==> config.mk <==
export PLATFORM = ihp-sg13g2
export DESIGN_NAME = kb_char_fifo
export DESIGN_NICKNAME = d
export VERILOG_FILES = /design/src/rtl/kb_pkg.sv /design/src/rtl/kb_sync_fifo.sv /design/src/rtl/kb_char_fifo.sv
export SDC_FILE = /design/constraint.sdc
export NUM_CORES = 1
export LEC_CHECK = 0
export BUFFER_PORTS_ARGS = -buffer_cell sg13g2_buf_1
export CAP_MARGIN = 20
export CORE_MARGIN = 20
export CORE_UTILIZATION = 35
export CTS_CLUSTER_SIZE = 7
export DETAILED_ROUTE_END_ITERATION = 12
export SLEW_MARGIN = 10
export SYNTH_ARGS = -nofsm -noshare
export SYNTH_HDL_FRONTEND = slang
export SYNTH_SLANG_ARGS = --single-unit
export TNS_END_PERCENT = 5
==> constraint.sdc <==
create_clock -name clk -period 1.55 [get_ports clk]
set_clock_uncertainty 0.15 [all_clocks]
set_input_delay 0.155 -clock clk [delete_from_list [all_inputs] [get_ports clk]]
set_output_delay 0.155 -clock clk [all_outputs]
set_load 0.005 [all_outputs]
==> src/rtl/kb_pkg.sv <==
// Shared types and constants for the keyboard character FIFO.
// Capture FSM encoding, carriage-return code and printable-flag position.
package kb_pkg;

  typedef enum logic [2:0] {
    ST_IDLE   = 3'd0,
    ST_SETTLE = 3'd1,
    ST_TAKE   = 3'd2,
    ST_ACK    = 3'd3,
    ST_DRAIN  = 3'd4
  } kb_state_e;

  localparam logic [7:0] ASCII_CR  = 8'h0D;
  localparam int         PRINT_BIT = 15;

  function automatic logic is_cr(input logic [7:0] c);
    return c == ASCII_CR;
  endfunction

endpackage

==> src/rtl/kb_sync_fifo.sv <==
// Synchronous show-ahead character FIFO.
// Full is judged before a same-cycle pop, so a write into a full FIFO is refused.
module kb_sync_fifo #(
  parameter int DEPTH = 16,
  localparam int AW = $clog2(DEPTH),
  localparam int CW = AW + 1
) (
  input  logic          clk,
  input  logic          rst,
  input  logic          wr_en,
  input  logic [7:0]    wr_data,
  input  logic          rd_en,
  output logic [7:0]    rd_data,
  output logic          wr_ok,
  output logic          rd_ok,
  output logic          empty,
  output logic          full,
  output logic [CW-1:0] count
);

  logic [7:0]    mem_q [DEPTH];
  logic [AW-1:0] wr_ptr_q, wr_ptr_d;
  logic [AW-1:0] rd_ptr_q, rd_ptr_d;
  logic [CW-1:0] count_q, count_d;
  logic          full_q, full_d;
  logic          empty_q, empty_d;

  always_comb begin
    wr_ok    = wr_en & ~full_q;
    rd_ok    = rd_en & ~empty_q;
    wr_ptr_d = wr_ptr_q + AW'(wr_ok);
    rd_ptr_d = rd_ptr_q + AW'(rd_ok);
    count_d  = count_q + CW'(wr_ok) - CW'(rd_ok);
    full_d   = count_d == CW'(DEPTH);
    empty_d  = count_d == '0;
  end

  always_ff @(posedge clk) begin
    if (rst) begin
      wr_ptr_q <= '0;
      rd_ptr_q <= '0;
      count_q  <= '0;
      full_q   <= 1'b0;
      empty_q  <= 1'b1;
    end else begin
      wr_ptr_q <= wr_ptr_d;
      rd_ptr_q <= rd_ptr_d;
      count_q  <= count_d;
      full_q   <= full_d;
      empty_q  <= empty_d;
    end
  end

  // Storage is deliberately left out of reset.
  always_ff @(posedge clk) begin
    if (wr_ok) mem_q[wr_ptr_q] <= wr_data;
  end

  assign rd_data = mem_q[rd_ptr_q];
  assign empty   = empty_q;
  assign full    = full_q;
  assign count   = count_q;

endmodule

==> src/rtl/kb_char_fifo.sv <==
// Keyboard decoder capture front-end feeding a character FIFO.
// Each pending decoder code is sampled once, acknowledged with kb_rdn, then drained.
module kb_char_fifo
  import kb_pkg::*;
#(
  parameter int DEPTH  = 16,
  parameter int SETTLE = 2,
  localparam int CW = $clog2(DEPTH) + 1
) (
  input  logic          clk,
  input  logic          rst,
  input  logic          kb_ready,
  input  logic [15:0]   kb_ascii,
  output logic          kb_rdn,
  input  logic          rd_en,
  output logic [7:0]    rd_data,
  output logic          empty,
  output logic          full,
  output logic [CW-1:0] count,
  output logic [CW-1:0] line_cnt,
  output logic          overflow
);

  localparam int SW = (SETTLE > 1) ? $clog2(SETTLE) : 1;

  kb_state_e     state_q, state_d;
  logic [SW-1:0] settle_q, settle_d;
  logic [CW-1:0] line_q, line_d;
  logic          overflow_q, overflow_d;
  logic          wr_req;
  logic          wr_ok;
  logic          rd_ok;
  logic          unused_hi;

  assign unused_hi = ^kb_ascii[14:8];

  always_ff @(posedge clk) begin
    if (rst) begin
      state_q  <= ST_IDLE;
      settle_q <= '0;
    end else begin
      state_q  <= state_d;
      settle_q <= settle_d;
    end
  end

  always_comb begin
    state_d  = state_q;
    settle_d = settle_q;
    unique case (state_q)
      ST_IDLE: begin
        if (kb_ready) begin
          state_d  = ST_SETTLE;
          settle_d = '0;
        end
      end
      ST_SETTLE: begin
        if (!kb_ready)
          state_d = ST_IDLE;
        else if (settle_q == SW'(SETTLE - 1))
          state_d = ST_TAKE;
        else
          settle_d = settle_q + 1'b1;
      end
      ST_TAKE:  state_d = ST_ACK;
      ST_ACK:   state_d = ST_DRAIN;
      ST_DRAIN: if (!kb_ready) state_d = ST_IDLE;
      default:  state_d = ST_IDLE;
    endcase
  end

  always_comb begin
    kb_rdn = state_q != ST_ACK;
    wr_req = (state_q == ST_TAKE)
           & kb_ascii[PRINT_BIT]
           & (|kb_ascii[7:0]);
  end

  kb_sync_fifo #(
    .DEPTH(DEPTH)
  ) u_fifo (
    .clk    (clk),
    .rst    (rst),
    .wr_en  (wr_req),
    .wr_data(kb_ascii[7:0]),
    .rd_en  (rd_en),
    .rd_data(rd_data),
    .wr_ok  (wr_ok),
    .rd_ok  (rd_ok),
    .empty  (empty),
    .full   (full),
    .count  (count)
  );

  // A CR written and popped in the same cycle cancels out.
  always_comb begin
    overflow_d = overflow_q | (wr_req & full);
    line_d     = line_q
               + CW'(wr_ok & is_cr(kb_ascii[7:0]))
               - CW'(rd_ok & is_cr(rd_data));
  end

  always_ff @(posedge clk) begin
    if (rst) begin
      line_q     <= '0;
      overflow_q <= 1'b0;
    end else begin
      line_q     <= line_d;
      overflow_q <= overflow_d;
    end
  end

  assign line_cnt = line_q;
  assign overflow = overflow_q;

endmodule

==> reports/metrics.yaml, run 1 <==
grt:
  grtUsageTotal_pct: 6.018
  grt_pass1_vias: 5539
  grt_max_degree: 17
  grt_pass1_wl_mm: 38.56
  grt_antenna_before_repair: 0
  grt_overflow: 0
synth:
  ys_seq_area_share_pct: 54.41
  avgSynthCellArea_um2: 25.05
  ys_ff_latch: 153
  synth_warnings: 1
  synthTopCellsByArea: "dfrbpq_1 54%, mux2_1 19%, mux4_1 8.9%, buf_8 2.1%, nor2_1 1.9%"
  synth_most_common_cell: "dfrbpq_1"
  ys_types: 37
  synth_top_area_share_pct: 54.41
  synthesis.area_um2: 13770
  syn_inst: 550
  synthFlopType: "dfrbpq_1"
  yosys-top-cells-count: "153 x dfrbpq_1, 146 x mux2_1, 36 x nor2_1, 32 x mux4_1, 21 x nand2_1"
  synth.largest_area_cell: "dfrbpq_1"
clock_tree:
  clkTransAtPathRegs_ps: 30
  clk_latency_ps: 370
  tritoncts: "done"
  clockBufferDepth: 3
  cts_sinks: 153
  htreeDepth: 5
  root_buffer: "buf_8"
  cts_made_buffers: 49
sta:
  setup_ws_ps: -349.3
  rsz0062_at_grt: "true"
  drv_fanout: 1
  final-setup-viol-count: 66
  fmax_ghz: 0.5265
  worstMarginPinSlew_ps: 325.0
  min_period_ps: 1899
  relSlewSlack_pct: 87.04
  period_share_pct: 122.5
  slew_violations: 0
  hold_slack_ps: 22.45
  hold_viol_final: 0
routing:
  first_iter_violations: 275
  wl_mm: 25.34
  vias: 5009
  route.detailed.drc: 0
  drt_pass1_iterations: 4
  antenna_left: 0
  viasPerCell: 5.357
  wl_per_cell_um: 27.10
floorplan:
  well_tap_count: 0
  core_um2: 38120
  die_h_um: 238.4
  die_w_um: 238.4
  io_pins: 42
  fp-row-count: 51
  initial_utilization_pct: 36.13
  die_area_um2: 56830
cells_and_area:
  final_cells: 935
  num-fill-cells: 2133
  num_antenna_cells: 0
  nets: 949
  seqCellArea_um2: 7499
  syn_to_final_growth_pct: 30.55
  multi_input_area_um2: 5476
  drive_gt1_share_pct: 16.04
  postLayoutCoreUtil_pct: 47.17
critical_path:
  worstPathArrival_ps: 2000
  crit_required_ps: 1650
  startpoint_type: "flop"
  critPathLaunch: "u_fifo.rd_ptr_q[2]$_SDFF_PP0_"
  timing.rr.start: "u_fifo.rd_ptr_q[2]$_SDFF_PP0_"
  path_max_fanout: 5
  critPathCaptureType: "flop"
  path_class: "flop to flop"
  crit_end: "line_cnt[1]$_SDFF_PP0_"
  reg2regPathDepth: 8
  r2r_setup_slack_ps: -350
  rr_endpoint: "line_cnt[1]$_SDFF_PP0_"
placement:
  io_buffers: 34
  dp_slack_ps: -437.8
  dp_hpwl_mm: 18.92
  gp_congestion: 0.4762
  dp_cells: 864
pwr:
  powerDensity_nw_per_um2: 596.1
  p_clk_share_pct: 41.4
  power_mw: 10.72
  leakage_nw: 1388
  p_int_mw: 8.975
  p_sw_share_pct: 16.26
  p_sw_mw: 1.744
  power_frac_seq_pct: 51.3
  pwr-share-comb_pct: 7.3
  ir_drop_v: 0.008298
outcome:
  status: "finished, violations left"
  violations: "fanout limit, setup timing"
min_path:
  hold_path_class: "input port to flop"
run:
  maxCapViolations: 0
[layout make-up]
cell class	instances	share of cell area, %
clock buffers	50	8.405
clock inverters	7	0.2119
inverters	5	0.1816
multi-input cells	337	30.45
flip-flops and latches	153	41.70
tie cells	153	6.175
repair buffers	230	12.87
[critical path: stages (launching register included)]
cell	delay, ps
dfrbpq_2	220
buf_8	110
mux4_1	240
mux4_1	230
nor4_2	200
nand4_1	190
buf_4	130
mux2_1	150
mux2_1	160
[per-layer routing]
layer | wire (µm) | global-route usage [%] | vias to the layer above
Metal5 | 0 | 0 | -
Metal4 | 218 | 0 | 0
Metal3 | 11420 | 9.929 | 41
Metal2 | 13710 | 14.63 | 2242
Metal1 | - | - | 2726
[stage by stage]
step,cell area (µm²),setup TNS [ps]
final,17980,-5670
after detailed placement,15950,-32910
after CTS,17890,-7838
after global routing,17980,-20800
after global placement,15950,-30940
after floorplan,14880,-575.0
[state kept, by name, summed over array words and instances, names as in the netlist]
register / cells
line_cnt: 5
u_fifo.rd_ptr_q: 4
settle_q: 1
u_fifo.empty: 1
state_q: 3
u_fifo.wr_ptr_q: 4
u_fifo.count: 5
u_fifo.full: 1
overflow: 1
u_fifo.mem_q: 128
[cell usage in the layout, fill, tap and decap left out, types with 4 or more instances in the layout]
| cell type | count |
|---|---|
| nand2b_1 | 6 |
| nor2_1 | 30 |
| nand3_1 | 12 |
| a21oi_2 | 4 |
| xnor2_1 | 10 |
| buf_1 | 155 |
| nor2b_1 | 10 |
| or2_1 | 5 |
| nor2_2 | 7 |
| tiehi | 153 |
| mux2_1 | 146 |
| buf_4 | 24 |
| nor3_2 | 4 |
| buf_16 | 21 |
| dlygate4sd3_1 | 7 |
| nand2_2 | 9 |
| a21oi_1 | 5 |
| nor3_1 | 5 |
| inv_1 | 11 |
| buf_2 | 30 |
| and2_1 | 6 |
| a22oi_1 | 4 |
| xor2_1 | 4 |
| dfrbpq_1 | 151 |
| mux4_1 | 32 |
| nand2_1 | 12 |
| nand4_1 | 5 |
| buf_8 | 43 |
| o21ai_1 | 8 |
[power by group through the flow]
stage | logic, mW | registers, mW | clock network [mW]
2_1_floorplan | 0.561 | 5.53 | 0
3_3_place_gp | 0.697 | 5.54 | 0
3_5_place_dp | 0.704 | 5.54 | 0
4_1_cts | 0.779 | 5.50 | 4.48
5_1_grt | 0.864 | 5.51 | 4.66
6_report | 0.785 | 5.50 | 4.44
[cells by family (layout without fill, tap and decap cells)]
family / after synthesis / in the layout / share of synthesized area [%]
compound gates: 22 / 22 / 1.580
xor+xnor: 14 / 14 / 1.475
buf+inv: 59 / 292 / 6.441
flops: 153 / 153 / 54.41
mux: 179 / 179 / 28.23
other cells: 1 / 153 / 0.05269
simple gates: 122 / 122 / 7.811
[how the worst min path moves through the flow]
stage	start	slack (ps)	cells past startpoint	endpoint
after floorplan	overflow$_SDFF_PP0_	120	2	overflow$_SDFF_PP0_
after global placement	overflow$_SDFF_PP0_	120	2	overflow$_SDFF_PP0_
after detailed placement	overflow$_SDFF_PP0_	130	2	overflow$_SDFF_PP0_
after CTS	rd_en	1	6	u_fifo.count[1]$_SDFF_PP0_
after global routing	rd_en	30	6	u_fifo.count[1]$_SDFF_PP0_
final	kb_ascii[4]	20	3	u_fifo.mem_q[3][4]$_DFFE_PP_
[what timing repair did]
| action | 4_1_cts | 5_1_grt |
|---|---|---|
| setup buffers | 5 | 3 |
| endpoints found under the setup margin | 140 | 148 |
| gates resized for setup | 36 | 19 |
| pin swaps | 9 | 2 |
| endpoints found under the hold margin | 19 | 0 |
| hold buffers | 7 | 0 |
Note: power is estimated with default switching activity, not from simulation.
==> inputs of run 2 (changes only) <==
--- a/config.mk
+++ b/config.mk
@@ -8,9 +8,10 @@
 export BUFFER_PORTS_ARGS = -buffer_cell sg13g2_buf_1
 export CAP_MARGIN = 20
 export CORE_MARGIN = 20
-export CORE_UTILIZATION = 35
+export CORE_UTILIZATION = 54
 export CTS_CLUSTER_SIZE = 7
 export DETAILED_ROUTE_END_ITERATION = 12
+export PLACE_DENSITY = 0.77
 export SLEW_MARGIN = 10
 export SYNTH_ARGS = -nofsm -noshare
 export SYNTH_HDL_FRONTEND = slang
==> reports/metrics.yaml, run 2 (synthesis results as in run 1) <==
outcome:
  status: "finished, violations left"
  violations: "fanout limit, setup timing"
grt:
  grt_antenna_before_repair: 0  # unchanged
  grt_overflow: 0  # unchanged
  grt_max_degree: 17  # unchanged
  grt_pass1_vias: 5647  # +1.9%
  grt_pass1_wl_mm: 41.60  # +7.9%
  grtUsageTotal_pct: 9.407  # +3.4 points
pwr:
  powerDensity_nw_per_um2: 597.7  # +0.26%
  leakage_nw: 568.1  # -59%
  power_mw: 10.81  # +0.88%
  ir_drop_v: 0.008666  # +4.4%
routing:
  drt_pass1_iterations: 5  # +1
  antenna_left: 0  # unchanged
  wl_mm: 27.50  # +8.5%
  first_iter_violations: 269  # -2.2%
  viasPerCell: 5.672  # +5.9%
  vias: 5332  # +6.4%
  wl_per_cell_um: 29.25  # +7.9%
  route.detailed.drc: 0  # unchanged
sta:
  hold_viol_final: 0  # unchanged
  relSlewSlack_pct: 85.71  # -1.3 points
  rsz0062_at_grt: "true"
  slew_violations: 0  # unchanged
  period_share_pct: 124.4  # +1.9 points
  min_period_ps: 1928  # +28.84 ps
  worstMarginPinSlew_ps: 358.4  # +33.42 ps
  tns_ps: -13520  # -7851 ps
  setup_ws_ps: -378.1  # -28.84 ps
  final-setup-viol-count: 148  # +120%
  fmax_ghz: 0.5186  # -1.5%
  drv_fanout: 1  # unchanged
placement:
  dp_hpwl_mm: 19.83  # +4.8%
  dp_cells: 866  # +0.23%
  gp_congestion: 0.4822  # +1.3%
  dp_slack_ps: -397.7  # +40.11 ps
  io_buffers: 34  # unchanged
clock_tree:
  clk_latency_ps: 370  # about the same
  cts_sinks: 153  # unchanged
  htreeDepth: 5  # unchanged
  clockBufferDepth: 3  # unchanged
  tritoncts: "done"
  clkTransAtPathRegs_ps: 30  # about the same
  root_buffer: "buf_8"
  cts_made_buffers: 49  # unchanged
floorplan:
  fp-row-count: 41  # -20%
  well_tap_count: 0  # unchanged
  initial_utilization_pct: 55.77  # +20 points
  die_h_um: 199.7  # -16%
  die_area_um2: 39890  # -30%
  io_pins: 42  # unchanged
  core_um2: 24700  # -35%
  die_w_um: 199.7  # -16%
cells_and_area:
  largest_register_ffs: 128  # unchanged
  drive_gt1_share_pct: 17.13  # +1.1 points
  num_antenna_cells: 0  # unchanged
  mostFrequentLayoutCells: "156 x buf_1, 153 x tiehi, 150 x dfrbpq_1"
  syn_to_final_growth_pct: 31.35
  nets: 953  # +0.42%
  final_common_cell: "buf_1"
  postLayoutCoreUtil_pct: 73.26  # +26 points
  num-fill-cells: 974  # -54%
  final_cells: 940  # +0.53%
  top_register: "u_fifo.mem_q"
critical_path:
  startpoint_type: "flop"
  critPathCaptureType: "flop"
  path_max_fanout: 7  # +2
  path_class: "flop to flop"
  worstPathArrival_ps: 2030  # +30 ps
  crit_required_ps: 1650  # about the same
min_path:
  hold_path_class: "input port to flop"
run:
  maxCapViolations: 0  # unchanged
==> run 2: changes by cell type in the layout (fill, tap and decap cells not counted), moves of 3 or more <==
cell,previous run,this run
buf_16,21,18
nand2_2,9,12
nor2_1,30,27
buf_8,43,54
nor2_2,7,10
nand2_1,12,9
buf_4,24,20
==> run 2: worst max-delay path: stages (launching register included) <==
cell and delay, ps:
dfrbpq_2 240, buf_8 120, buf_8 80, mux4_1 130, mux4_1 240, nor4_2 200, nand4_1 200, buf_4 140
mux2_1 150, mux2_1 170
==> run 2: final cells by class <==
class,instances,area [µm²],area share (%)
Clock buffer,51,1519,8.393
Clock inverter,7,38.10,0.2106
Inverter,5,32.66,0.1805
Multi-Input combinational cell,337,5505,30.43
Sequential cell,153,7501,41.46
Tie cell,153,1110,6.137
Timing Repair Buffer,234,2388,13.20
==> run 2: per-stage QoR <==
step	hold slack (ps)	instance area, µm²
finish	12.08	18090
global route	28.45	18090
CTS	15.58	17960
detailed placement	129.7	15990
global placement	121.0	15990
floorplan	119.3	14880
==> run 2: path summary, 6_finish.rpt <==
| path | start | endpoint | slack (ps) | depth (start not counted) |
|---|---|---|---|---|
| max | u_fifo.rd_ptr_q[0]$_SDFF_PP0_ | line_cnt[3]$_SDFF_PP0_ | -380 | 9 |
| max reg2reg | u_fifo.rd_ptr_q[0]$_SDFF_PP0_ | line_cnt[3]$_SDFF_PP0_ | -380 | 9 |
| min | kb_ascii[3] | u_fifo.mem_q[15][3]$_DFFE_PP_ | 10 | 3 |
| min reg2reg | overflow$_SDFF_PP0_ | overflow$_SDFF_PP0_ | 130 | 2 |
==> run 2: where the power goes <==
group	switching, mW	internal, mW
clock network	1.40	3.09
logic	0.372	0.448
registers	0.0499	5.46
==> run 2: repair_timing <==
| item | 4_1_cts | 5_1_grt |
|---|---|---|
| setup buffers | 7 | 1 |
| gates resized for setup | 40 | 25 |
| pin swaps | 15 | 1 |
| hold buffers | 8 | 0 |
| endpoints found under the setup margin | 145 | 150 |
| hold endpoints to repair | 16 | 0 |
==> run 2: routing by layer <==
layer	part of all wire, %	vias up	routed length [µm]	track usage (%)
Metal4	3.4	2	935	0.3256
Metal3	44	143	11990	14.81
Metal5	0.015	-	4	0
Metal2	53	2448	14560	23.49
Metal1	-	2739	-	-
==> inputs of run 3 (changes only) <==
--- a/config.mk
+++ b/config.mk
@@ -11,6 +11,7 @@
 export CORE_UTILIZATION = 54
 export CTS_CLUSTER_SIZE = 7
 export DETAILED_ROUTE_END_ITERATION = 12
+export MAX_ROUTING_LAYER = Metal4
 export PLACE_DENSITY = 0.77
 export SLEW_MARGIN = 10
 export SYNTH_ARGS = -nofsm -noshare
==> reports/metrics.yaml, run 3 (synthesis results as in run 1) <==
cells_and_area:
  num-fill-cells: 974  # unchanged
  largest_register_ffs: 128  # unchanged
  top_register: "u_fifo.mem_q"
  num_antenna_cells: 0  # unchanged
  mostFrequentLayoutCells: "156 x buf_1, 153 x tiehi, 150 x dfrbpq_1"
  syn_to_final_growth_pct: 31.35  # unchanged
  nets: 953  # unchanged
  final_common_cell: "buf_1"
  drive_gt1_share_pct: 17.13  # unchanged
  postLayoutCoreUtil_pct: 73.26  # unchanged
grt:
  grt_pass1_wl_mm: 41.70  # +0.23%
  globalRoutemetal3Util_pct: 14.73  # -0.078 points
  metal2_usage_pct: 23.62  # +0.13 points
  grtUsageTotal_pct: 13.05  # +3.6 points
  grt_max_degree: 17  # unchanged
  grt_overflow: 0  # unchanged
  grt_antenna_before_repair: 0  # unchanged
  grt_pass1_vias: 5674  # +0.48%
  grt.busiest_layer: "Metal2"
  grt_util_metal4_pct: 0.3256  # unchanged
routing:
  antenna_left: 0  # unchanged
  vias: 5365  # +0.62%
  wl_per_cell_um: 29.23  # about the same
  viasPerCell: 5.707  # +0.62%
  drt_pass1_iterations: 5  # unchanged
  first_iter_violations: 251  # -6.7%
  route.detailed.drc: 0  # unchanged
  wl_mm: 27.47  # about the same
clock_tree:
  clk_latency_ps: 370  # about the same
  htreeDepth: 5  # unchanged
  cts_sinks: 153  # unchanged
  root_buffer: "buf_8"
  tritoncts: "done"
  clockBufferDepth: 3  # unchanged
  clkTransAtPathRegs_ps: 30  # about the same
  cts_made_buffers: 49  # unchanged
sta:
  rsz0062_at_grt: "true"
  fmax_ghz: 0.5168  # -0.35%
  hold_viol_final: 0  # unchanged
  drv_fanout: 1  # unchanged
  period_share_pct: 124.8  # +0.43 points
  worstMarginPinSlew_ps: 337.5  # -20.87 ps
  slew_violations: 0  # unchanged
  setup_ws_ps: -384.8  # -6.708 ps
  min_period_ps: 1935  # +6.708 ps
  final-setup-viol-count: 128  # -14%
  relSlewSlack_pct: 86.54  # +0.83 points
  tns_ps: -8699  # +4822 ps
critical_path:
  crit_family: "multiplexers"
  worstPathArrival_ps: 2040  # about the same
  timing.rr.start: "u_fifo.rd_ptr_q[0]$_SDFF_PP0_"
  path_depth: 9  # unchanged
  rr_endpoint: "line_cnt[3]$_SDFF_PP0_"
  crit_end: "line_cnt[3]$_SDFF_PP0_"
  critPathLaunch: "u_fifo.rd_ptr_q[0]$_SDFF_PP0_"
  crit_chain: "buf_8 -> buf_8 -> mux4_1 -> mux4_1 -> nor4_2 -> nand4_1 -> buf_4 -> mux2_1 -> mux2_1"
  critPathCaptureType: "flop"
  path_max_fanout: 7  # unchanged
  reg2regPathDepth: 9  # unchanged
  critPathMaxStageDelay_ps: 250  # about the same
  r2r_setup_slack_ps: -380  # about the same
  startpoint_type: "flop"
  cp_slowest_cell: "mux4_1"
  path_class: "flop to flop"
  cp.buffers_inverters: 3  # unchanged
  crit_required_ps: 1650  # about the same
pwr:
  p_sw_mw: 1.812  # -0.57%
  p_clk_share_pct: 41.5  # about the same
  leakage_nw: 568.1  # unchanged
  power_frac_seq_pct: 51.0  # about the same
  ir_drop_v: 0.008617  # -0.56%
  power_mw: 10.80  # -0.10%
  p_int_mw: 8.991  # about the same
  powerDensity_nw_per_um2: 597.1  # -0.10%
  pwr-share-comb_pct: 7.6  # about the same
  p_sw_share_pct: 16.78  # -0.080 points
floorplan:
  die_h_um: 199.7  # unchanged
  die_w_um: 199.7  # unchanged
  io_pins: 42  # unchanged
  die_area_um2: 39890  # unchanged
  well_tap_count: 0  # unchanged
  initial_utilization_pct: 55.77  # unchanged
  fp-row-count: 41  # unchanged
  core_um2: 24700  # unchanged
outcome:
  violations: "fanout limit, setup timing"
  status: "finished, violations left"
min_path:
  hold_path_class: "input port to flop"
placement:
  dp_hpwl_mm: 19.83  # unchanged
  io_buffers: 34  # unchanged
  gp_congestion: 0.5923  # +23%
run:
  maxCapViolations: 0  # unchanged
==> run 3: cell counts in the layout (fill, tap and decap cells not counted) <==
No cell type changed its count.
==> run 3: final cells by class <==
cell class              instances  area (µm²)  share of cell area [%]
clock buffers                  51        1519                   8.393
clock inverters                 7       38.10                  0.2106
inverters                       5       32.66                  0.1805
multi-input cells             337        5505                   30.43
flip-flops and latches        153        7501                   41.46
tie cells                     153        1110                   6.137
repair buffers                234        2388                   13.20
==> run 3: worst min path at each step <==
stage / startpoint / end / slack, ps / depth (start not counted)
6_report: kb_ascii[0] / u_fifo.mem_q[4][0]$_DFFE_PP_ / 20 / 3
3_5_place_dp: overflow$_SDFF_PP0_ / overflow$_SDFF_PP0_ / 130 / 2
4_1_cts: kb_ascii[15] / u_fifo.wr_ptr_q[1]$_SDFF_PP0_ / 20 / 6
5_1_grt: kb_ascii[3] / u_fifo.mem_q[15][3]$_DFFE_PP_ / 30 / 3
2_1_floorplan: overflow$_SDFF_PP0_ / overflow$_SDFF_PP0_ / 120 / 2
3_3_place_gp: overflow$_SDFF_PP0_ / overflow$_SDFF_PP0_ / 120 / 2
==> run 3: what timing repair did <==
action | CTS | global route
hold buffers | 8 | 0
setup endpoints to repair | 145 | 150
setup buffers | 7 | 1
hold endpoints to repair | 16 | 0
gates resized for setup | 40 | 25
pin swaps | 15 | 1
==> run 3: through the flow <==
step                instances  setup WS [ps]  area (µm²)  hold WS, ps
finish                    940         -384.8       18090        22.13
floorplan                 702         -143.9       14880        119.3
global route              940         -464.9       18090        28.52
global placement          866         -326.6       15990        121.0
CTS                       939         -371.5       17960        15.58
detailed placement        866         -397.7       15990        129.7
==> run 3: power groups by stage <==
stage	registers (mW)	clock network, mW	logic, mW
2_1_floorplan	5.53	0	0.561
3_3_place_gp	5.55	0	0.706
3_5_place_dp	5.55	0	0.725
4_1_cts	5.50	4.49	0.785
5_1_grt	5.51	4.69	0.880
6_report	5.51	4.48	0.820
==> run 3: layer usage <==
metal / wire (µm) / share of wire (%)
Metal5: 0 / 0
Metal3: 11950 / 43
Metal4: 1236 / 4.5
Metal2: 14290 / 52
==> run 3: worst register-to-register path, stage by stage, from the launching register on <==
cell and delay (ps):
dfrbpq_2 240, buf_8 120, buf_8 80, mux4_1 130, mux4_1 250, nor4_2 210
nand4_1 200, buf_4 140, mux2_1 150, mux2_1 170
